`src/rtl/alu_op_issue.sv`:
```
// ID/EX issue stage: opcode encode, operand select, result forwarding, 2-entry output/skid buffer.
// Optional ALU_OP_ISSUE_PERF_EN adds perf_issued / perf_stall event counters.
module alu_op_issue #(
   parameter int WIDTH = 32,
   parameter int IMM_W = 16,
   parameter int RA_W  = 5
) (
   input  logic             clk,
   input  logic             reset,
   input  logic             in_valid,
   output logic             in_ready,
   input  logic [2:0]       in_func,
   input  logic [WIDTH-1:0] in_rs_data,
   input  logic [WIDTH-1:0] in_rt_data,
   input  logic [IMM_W-1:0] in_imm,
   input  logic             in_use_imm,
   input  logic             in_rs_fwd,
   input  logic             in_rt_fwd,
   input  logic [RA_W-1:0]  in_dest,
   output logic [WIDTH-1:0] data1,
   output logic [WIDTH-1:0] data2,
   output logic [3:0]       aluoperation,
   output logic             ex_valid,
   input  logic             ex_ready,
   output logic [RA_W-1:0]  ex_dest,
   input  logic [WIDTH-1:0] alu_result
`ifdef ALU_OP_ISSUE_PERF_EN
   ,
   output logic [31:0]      perf_issued,
   output logic [31:0]      perf_stall
`endif
);

   logic             skid_valid;
   logic [2:0]       skid_func;
   logic [WIDTH-1:0] skid_rs;
   logic [WIDTH-1:0] skid_rt;
   logic [IMM_W-1:0] skid_imm;
   logic             skid_use_imm;
   logic             skid_rs_fwd;
   logic             skid_rt_fwd;
   logic [RA_W-1:0]  skid_dest;
   logic [WIDTH-1:0] last_result;

   logic             accept;
   logic             fire;
   logic             from_skid;
   logic             load_in;
   logic             to_skid;
   logic [WIDTH-1:0] fwd_val;

   logic [2:0]       sel_func;
   logic [WIDTH-1:0] sel_rs;
   logic [WIDTH-1:0] sel_rt;
   logic [IMM_W-1:0] sel_imm;
   logic             sel_use_imm;
   logic             sel_rs_fwd;
   logic             sel_rt_fwd;
   logic [RA_W-1:0]  sel_dest;
   logic [WIDTH-1:0] nxt_d1;
   logic [WIDTH-1:0] nxt_d2;
   logic [3:0]       nxt_op;

   assign accept    = in_valid & in_ready;
   assign fire      = ex_valid & ex_ready;
   assign from_skid = skid_valid & fire;
   // in_ready implies an empty skid, so load_in and from_skid never coincide
   assign load_in   = accept & (~ex_valid | fire);
   assign to_skid   = accept & ex_valid & ~fire;
   // the producer of a dependent op is the one leaving EX now, or the last one that left
   assign fwd_val   = fire ? alu_result : last_result;

   always_comb begin
      sel_func    = in_func;
      sel_rs      = in_rs_data;
      sel_rt      = in_rt_data;
      sel_imm     = in_imm;
      sel_use_imm = in_use_imm;
      sel_rs_fwd  = in_rs_fwd;
      sel_rt_fwd  = in_rt_fwd;
      sel_dest    = in_dest;
      if (from_skid) begin
         sel_func    = skid_func;
         sel_rs      = skid_rs;
         sel_rt      = skid_rt;
         sel_imm     = skid_imm;
         sel_use_imm = skid_use_imm;
         sel_rs_fwd  = skid_rs_fwd;
         sel_rt_fwd  = skid_rt_fwd;
         sel_dest    = skid_dest;
      end
   end

   always_comb begin
      nxt_d1 = sel_rs_fwd ? fwd_val : sel_rs;
      if (sel_use_imm)
         nxt_d2 = {{(WIDTH-IMM_W){sel_imm[IMM_W-1]}}, sel_imm};
      else if (sel_rt_fwd)
         nxt_d2 = fwd_val;
      else
         nxt_d2 = sel_rt;
      case (sel_func)
         3'd1:    nxt_op = 4'b0001;
         3'd2:    nxt_op = 4'b0010;
         3'd3:    nxt_op = 4'b0011;
         3'd4:    nxt_op = 4'b0100;
         default: nxt_op = 4'b0000;
      endcase
   end

   always_ff @(posedge clk or posedge reset) begin
      if (reset) begin
         ex_valid     <= 1'b0;
         data1        <= '0;
         data2        <= '0;
         aluoperation <= 4'b0000;
         ex_dest      <= '0;
         last_result  <= '0;
         in_ready     <= 1'b1;
         skid_valid   <= 1'b0;
         skid_func    <= '0;
         skid_rs      <= '0;
         skid_rt      <= '0;
         skid_imm     <= '0;
         skid_use_imm <= 1'b0;
         skid_rs_fwd  <= 1'b0;
         skid_rt_fwd  <= 1'b0;
         skid_dest    <= '0;
      end else begin
         if (fire)
            last_result <= alu_result;

         if (from_skid || load_in) begin
            ex_valid     <= 1'b1;
            data1        <= nxt_d1;
            data2        <= nxt_d2;
            aluoperation <= nxt_op;
            ex_dest      <= sel_dest;
         end else if (fire) begin
            ex_valid <= 1'b0;
         end

         if (to_skid) begin
            skid_valid   <= 1'b1;
            in_ready     <= 1'b0;
            skid_func    <= in_func;
            skid_rs      <= in_rs_data;
            skid_rt      <= in_rt_data;
            skid_imm     <= in_imm;
            skid_use_imm <= in_use_imm;
            skid_rs_fwd  <= in_rs_fwd;
            skid_rt_fwd  <= in_rt_fwd;
            skid_dest    <= in_dest;
         end else if (from_skid) begin
            skid_valid <= 1'b0;
            in_ready   <= 1'b1;
         end
      end
   end

`ifdef ALU_OP_ISSUE_PERF_EN
   always_ff @(posedge clk or posedge reset) begin
      if (reset) begin
         perf_issued <= '0;
         perf_stall  <= '0;
      end else begin
         if (fire)
            perf_issued <= perf_issued + 32'd1;
         if (ex_valid && !ex_ready)
            perf_stall <= perf_stall + 32'd1;
      end
   end
`endif

endmodule

```
`config.mk`:
```
export PLATFORM = asap7
export DESIGN_NAME = alu_op_issue
export DESIGN_NICKNAME = d
export VERILOG_FILES = /design/src/rtl/alu_op_issue.sv
export SDC_FILE = /design/constraint.sdc
export NUM_CORES = 1
export LEC_CHECK = 0
export ABC_AREA = 1
export BUFFER_PORTS_ARGS = -buffer_cell BUFx4_ASAP7_75t_R
export CORE_MARGIN = 1.2
export CORE_UTILIZATION = 50
export CORNER = TC
export CTS_CLUSTER_SIZE = 16
export DETAILED_ROUTE_END_ITERATION = 6
export GPL_TIMING_DRIVEN = 0
export PLACE_DENSITY = 0.74
export SYNTH_ARGS = -nofsm -noshare
export SYNTH_HDL_FRONTEND = slang
export SYNTH_SLANG_ARGS = --single-unit
```
`constraint.sdc`:
```
# times in ps, capacitances in fF
create_clock -name clk -period 740 [get_ports clk]
set_clock_uncertainty 10 [all_clocks]
set_input_delay 37 -clock clk [delete_from_list [all_inputs] [get_ports clk]]
set_output_delay 37 -clock clk [all_outputs]
set_load 5 [all_outputs]
```
Word level (Yosys, flattened, before mapping):

Cells that the tools add are included.

* bits of input ports: 127
* output and inout bits: 75
* register bits: 199
* word-level logic and storage cells: 51

* bitwise operators: 9
* multiplexer cells: 19
* eq/ne operators: 4
* reductions and logical operators: 3

Operators by type and width (count)
* 32-bit two-way mux: 6
* 16-bit two-way mux: 1
* 3-bit one-hot mux with 4 select lines: 1
* 1-bit two-way mux: 9
* 1-bit bitwise AND: 6
* 3-bit by 2-bit == test with 1-bit output, second input constant: 2
* 5-bit two-way mux: 1
* 2-bit nonzero test: 2
* 3-bit by 1-bit == test with 1-bit output, second input constant: 1
* 3-bit == test, second input constant: 1
* 3-bit two-way mux: 1
* 1-bit inverter: 2
* 1-bit logical OR: 1
* 1-bit OR: 1

Depth between registers and ports, before layout:

Gate-level depths: netlist of run 1.

* depth in word-level cells: 5
* mapped depth: 9
* depth with buffers taken out: 8

Worst setup path before layout of run 1:

No wires, ideal clock.

* kind: flip-flop to flip-flop
* start: register ex_valid
* end: register data1[0]
* slack: 407.7 ps
* arrival time: 300.1 ps
* buffers on the path: 2
* library setup time: 22.2 ps
* period minus slack after synthesis: 332.3 ps
* data required time: 707.8 ps
* stages on the path, launching flop included: 9
* cells stage by stage: DFFASRHQNx1 -> INVx2 -> NAND2x2 -> NOR2x2 -> AOI21x1 -> BUFx2 -> BUFx2 -> AOI21x1 -> AOI21x1

* longest elaborated chain between the ends: 4
* elaborated cells between the ends (all ways): 10
* those cells by class: 4 x mux; 5 x bitwise; 1 x reduce/logical

RTL lines
* from (decl): line 23 `output logic ex_valid,`
* from (signal assigned): line 113 `ex_valid <= 1'b0;`
* from (signal assigned): line 134 `ex_valid <= 1'b1;`
* from (signal assigned): line 140 `ex_valid <= 1'b0;`
* 1-bit bitwise AND / 1-bit inverter (equally long branches): line 65, 68
* 1-bit bitwise AND / 1-bit OR (equally long branches): line 66, 68
* 32-bit two-way mux, or another cell as far along: line 82 `if (from_skid) begin`
* 32-bit two-way mux / 1-bit logical OR (equally long branches): line 95, 133
* to (signal assigned): line 135 `data1 <= nxt_d1;`
* to (decl): line 20 `output logic [WIDTH-1:0] data1,`

Parallel ways exist; a longest one is shown, timed or not.
A chain may end at the register's enable or synchronous reset.

Worst setup path after layout of run 1:

* start: register ex_valid
* end: register data1[1]

The elaborated chain is that of the path after synthesis.

==> results of run 1 <==
per-layer routing:
metal	track usage (%)	up-vias	part of all wire, %
M1	-	5229	-
M2	28.61	7649	36
M3	24.56	923	50
M4	2.888	138	11
M5	2.902	0	3.1
M6	0	0	0
M7	0	-	0
layout make-up:
type | count | area (µm²)
fillers | 1725 | 99.74
multi-input cells | 779 | 77.84
flip-flops and latches | 198 | 75.06
repair buffers | 513 | 43.96
inverters | 198 | 8.763
tie cells | 199 | 8.704
plain buffers | 85 | 6.342
clock buffers | 22 | 4.228
well taps | 134 | 3.907
clock inverters | 10 | 1.633
cells in the final DEF, fill, tap and decap left out, types with 5 or more instances in the layout:
master and count:
AND2x2 52, OAI21x1 129, NAND2x1 136, TIEHIx1 198, AOI21x1 133, BUFx3 10
BUFx4 201, INVx1 195, NOR3x1 17, BUFx2 387, AND3x1 17, AO21x1 131
BUFx10 19, OA21x2 18, DFFASRHQNx1 198, OAI22x1 5, NOR2x1 135
synth_stat cells:
cell type,instances,share of area [%]
AOI21x1,133,9.2
DFFASRHQNx1,198,45
BUFx3,10,0.52
OA21x2,18,1.1
INVx2,2,0.069
AND3x1,17,0.89
BUFx2,75,3.3
OR3x1,1,0.052
NOR3x1,17,1.6
AND2x2,52,2.7
NOR2x1,135,7.0
NAND2x2,1,0.087
NAND2x1,136,7.1
TIELOx1,1,0.026
INVx1,196,5.1
AO21x1,131,6.8
OAI21x1,129,9.0
NAND3x1,2,0.19
OR2x2,1,0.052
TIEHIx1,1,0.026
NOR2x2,1,0.087
OAI22x1,5,0.43
report_power, final:
| part | internal (mW) | switching [mW] | total, mW |
|---|---|---|---|
| logic | 0.0524 | 0.0596 | 0.112 |
| registers | 0.253 | 0.00156 | 0.255 |
| clock network | 0.125 | 0.124 | 0.250 |
| total | 0.431 | 0.186 | 0.616 |
critical path: cells and delay by family, from the launching register on:
kind / cells / cell delay (ps)
AND/OR/NAND/NOR: 2 / 72
buffers and inverters: 3 / 118
flip-flops: 1 / 71
AO/OA/AOI/OAI: 3 / 82
cell families after synthesis:
family                 Yosys count
flip-flops                     198
other                            2
AO/OA/AOI/OAI                  416
buffers and inverters          283
AND/OR/NAND/NOR                363
flip-flops by register name (all words and copies together) (netlist names):
| register | cells |
|---|---|
| aluoperation | 3 |
| data1 | 32 |
| data2 | 32 |
| ex_dest | 5 |
| ex_valid | 1 |
| in_ready | 1 |
| last_result | 32 |
| skid_dest | 5 |
| skid_func | 3 |
| skid_imm | 16 |
| skid_rs | 32 |
| skid_rs_fwd | 1 |
| skid_rt | 32 |
| skid_rt_fwd | 1 |
| skid_use_imm | 1 |
| skid_valid | 1 |
per-stage QoR:
step           std cells  power [mW]  hold slack [ps]  util (%)  cell area, µm²
6_report            2138      0.6164            4.043     69.79           230.4
5_1_grt             2138      0.6323          0.08417     69.79           230.4
4_1_cts             2117      0.6145         0.006301     69.33           228.9
3_5_place_dp        1795      0.3495            47.42     61.15           201.9
3_3_place_gp        1793      0.3496            47.51     60.87           201.0
2_1_floorplan       1459      0.3211            33.50         -           176.7
repair_timing:
action                     in CTS  in global routing
setup buffers                   0                  0
hold buffers                  290                 21
setup endpoints to repair       0                  0
resized for setup               0                  0
hold endpoints to repair      231                 21
worst min path at each step:
stage,to,from,slack (ps)
2_1_floorplan,ex_dest[0],in_dest[0],34
3_3_place_gp,ex_dest[2],ex_dest[2],48
3_5_place_dp,ex_dest[4],ex_dest[4],47
4_1_cts,skid_rt[23],in_rt_data[23],0.006
5_1_grt,skid_dest[4],in_dest[4],0.08
6_report,data1[28],in_rs_data[28],4
==> metrics.yaml, run 1 <==
crit_top_cell: "AOI21x1"
endpoint_kind: "register"
viasPerCell: 6.520
m4_length_um: 470
synth_xor_xnor_area_share_pct: 0
gp_congestion: 0.5639
hold_path_depth: 5
synth_comb_area_leader: "compound AO/OA/AOI/OAI gates"
status: "complete, no violations"
relSlewSlack_pct: 61.56
cp-start-kind: "register"
synthCells: 1262
worstPathArrival_ps: 438
drc: 0
crit_type: "reg -> reg"
cts_buffer_depth: 2
postRouteAntennaNets: 0
synthAdderAreaFrac_pct: 0
core_um2: 330.2
synthToLayoutAreaGrowth_pct: 37.15
cts_tree: "built"
layout-drive-gt1-share_pct: 35.23
grt.total_usage_pct: 12.06
num_vias: 13939
hp-class: "in -> reg"
worst_r2r_path_depth: 8
die-area_um2: 429.8
max_cap_violations: 0
post-route-period-util_pct: 51.48
endpoint: "data1[1]"
power_density_mw_per_mm2: 2675
clock-sinks: 198
fin_crit_ps: 381.0
cpMaxStageDelayCell: "DFFASRHQNx1"
clk_latency_ps: 89
r2r-end: "data1[1]"
wl_per_cell_um: 2.020
overflow: 0
cts_buffers: 17
synthSimpleGateAreaFrac_pct: 19.79
synth_compound_area_share_pct: 26.54
io_pins: 202
wl_m2_um: 1560
yosysSeqAreaShare_pct: 44.67
place_hpwl_um: 3158
die_w_um: 20.73
dp_slack_ps: 368.5
r2r-start: "ex_valid"
cp_cell_sequence: "INVx2 > NAND2x2 > NOR2x2 > AOI21x1 > BUFx2 > BUFx2 > AOI21x1 > AOI21x1"
yosysUniqueCellTypes: 22
route.m3.wl_um: 2154
grt_pass1_vias: 12975
path_clk_slew_ps: 20
critPathMaxFanout: 10
drt-total-wl_um: 4318
drtIter0Drc: 266
fin_setup_tns_ps: 0
r2r_slack_ps: 359
grt_setup_unrepaired: "no"
finalHoldViolations: 0
std_cell_rows: 67
first_pass_iters: 4
syn_area_um2: 168.0
fmax_ghz: 2.625
syn_area_per_cell_um2: 0.1331
diodes: 0
report.final.slew_viol_count: 0
setup_ws_ps: 359.0
yosysWarnings: 1
io_buffers: 200
fin_nets: 2118
grt_pass1_wl_um: 6678
worstPathRequired_ps: 797
initial_utilization_pct: 50.89
htreeDepth: 4
ir_drop_mv: 1.580
p_leak_nw: 199.8
startpoint: "ex_valid"
ys_ff_latch: 198
setup_viol_count_final: 0
grt_start_max_net_pins: 86
cpPeakStageDelay_ps: 71
tightest_slew_ps: 123.0
die_height_um: 20.73
cts_root_buf: "BUFx4"
Note: power is estimated with default switching activity, not from simulation.
==> inputs of run 2 (changes only) <==
--- a/config.mk
+++ b/config.mk
@@ -13,7 +13,7 @@
 export CTS_CLUSTER_SIZE = 16
 export DETAILED_ROUTE_END_ITERATION = 6
 export GPL_TIMING_DRIVEN = 0
-export PLACE_DENSITY = 0.74
+export PLACE_DENSITY = 0.71
 export SYNTH_ARGS = -nofsm -noshare
 export SYNTH_HDL_FRONTEND = slang
 export SYNTH_SLANG_ARGS = --single-unit
==> constraint.sdc (replaced) <==
# times in ps, capacitances in fF
create_clock -name clk -period 360 [get_ports clk]
set_clock_uncertainty 10 [all_clocks]
set_input_delay 18 -clock clk [delete_from_list [all_inputs] [get_ports clk]]
set_output_delay 18 -clock clk [all_outputs]
set_load 5 [all_outputs]
==> metrics.yaml, run 2 (synthesis results as in run 1) <==
worstPathArrival_ps: 409
critical_path_depth: 9
r2r-start: "ex_valid"
diodes: 0
ir_drop_mv: 3.546
drtIter0Drc: 248
die_w_um: 20.73
min_to: "last_result[26]"
power_frac_clock_pct: 39.5
synthToLayoutAreaGrowth_pct: 43.15
mostFrequentLayoutCells: "BUFx2, BUFx4, DFFASRHQNx1, TIEHIx1, INVx1"
cts_tree: "built"
fin_nets: 2262
drc: 0
path_buf_inv: 4
postRouteAntennaNets: 0
cp_cell_sequence: "INVx2 > NAND2x2 > NOR2x2 > AOI21x1 > BUFx2 > BUFx3 > AOI21x1 > AOI21x1 > BUFx2"
gp_congestion: 0.5657
worstPathRequired_ps: 420
switchingPower_uw: 392.0
std_cell_rows: 67
p_leak_nw: 213.7
overflow: 0
hold_path_depth: 6
setup_viol_count_final: 0
power_density_mw_per_mm2: 5325
cpPeakStageDelay_ps: 76
wl_per_cell_um: 1.977
crit_type: "reg -> reg"
cp-start-kind: "register"
die_height_um: 20.73
num_vias: 14653
cts_buffers: 17
grt_setup_unrepaired: "no"
first_pass_iters: 4
die-area_um2: 429.8
drt-total-wl_um: 4511
cts_root_buf: "BUFx4"
tightest_slew_ps: 170.0
htreeDepth: 4
clk_latency_ps: 90
hp-class: "in -> reg"
crit_top_cell: "AOI21x1"
report.final.slew_viol_count: 0
grt.total_usage_pct: 12.45
internal-power_uw: 888.7
comb_power_share_pct: 19.6
place_hpwl_um: 3206
wl_m2_um: 1592
path_clk_slew_ps: 20
io_buffers: 200
r2r_slack_ps: 11
m4_length_um: 497
r2r-end: "data1[29]"
finalHoldViolations: 0
cts_buffer_depth: 2
endpoint_kind: "register"
cpMaxStageDelayCell: "DFFASRHQNx1"
status: "complete, no violations"
io_pins: 202
worst_r2r_path_depth: 9
switching_share_pct: 30.60
critPathMaxFanout: 10
layout-drive-gt1-share_pct: 39.71
core_um2: 330.2
pwr-share-seq_pct: 40.9
fmax_ghz: 2.865
dp_slack_ps: -25.40
clock-sinks: 198
grt_pass1_vias: 13416
initial_utilization_pct: 50.89
grt_pass1_wl_um: 6879
p_total_mw: 1.281
viasPerCell: 6.421
min_from: "alu_result[26]"
post-route-period-util_pct: 96.95
final_common_cell: "BUFx2"
fin_crit_ps: 349.0
crit_family: "buffers and inverters"
setup_ws_ps: 10.98
grt_start_max_net_pins: 70
route.m3.wl_um: 2278
relSlewSlack_pct: 46.88
max_cap_violations: 0
==> run 2: through the flow <==
step	hold WS, ps	cells	setup TNS, ps	area (µm²)	utilization (%)
floorplan	14.50	1459	0	176.7	-
global placement	40.83	1793	-781.7	201.0	60.87
detailed placement	37.66	1795	-854.4	201.9	61.15
CTS	-35.97	2199	0	234.3	70.96
global route	0.5929	2282	0	240.5	72.85
finish	3.367	2282	0	240.5	72.85
==> run 2: worst register-to-register path: stages, from the launching register on <==
cell and delay, ps:
DFFASRHQNx1 76, INVx2 19, NAND2x2 34, NOR2x2 25, AOI21x1 28, BUFx2 44
BUFx3 41, AOI21x1 22, AOI21x1 13, BUFx2 18
==> run 2: worst max path at each step <==
stage / endpoint / start / slack (ps)
2_1_floorplan: data1[0] / ex_valid / 28
3_3_place_gp: data1[1] / ex_valid / -26
3_5_place_dp: data2[14] / ex_valid / -25
4_1_cts: data2[14] / skid_valid / 1
5_1_grt: data1[29] / ex_valid / 0.2
6_report: data1[29] / ex_valid / 11
==> run 2: final cells by class <==
type                    instances  area, µm²
plain buffers                  85      6.401
fillers                      1779      89.65
clock buffers                  21      3.995
multi-input cells             779      77.96
clock inverters                11      1.123
well taps                     134      3.907
tie cells                     199      8.704
flip-flops and latches        198      75.06
repair buffers                657      54.60
inverters                     198      8.777
==> run 2: power by group through the flow <==
stage	clock network (mW)	logic (mW)	registers [mW]
floorplan	0	0.119	0.540
global route	0.524	0.264	0.524
global placement	0	0.176	0.541
detailed placement	0	0.180	0.538
CTS	0.508	0.233	0.524
finish	0.506	0.252	0.524
==> run 2: timing repair <==
action / CTS / global route
endpoints found under the setup margin: 65 / 57
pin swaps: 1 / 0
hold buffers: 369 / 83
setup buffers: 3 / 0
hold endpoints to repair: 260 / 100
==> run 2: layer usage <==
metal / track usage, % / part of all wire [%] / vias to the layer above
M2: 29.59 / 35 / 7921
M4: 2.592 / 11 / 149
M1: - / - / 5517
M3: 25.49 / 50 / 1066
M6: 0 / 0 / 0
M7: 0 / 0 / -
M5: 3.210 / 3.1 / 0
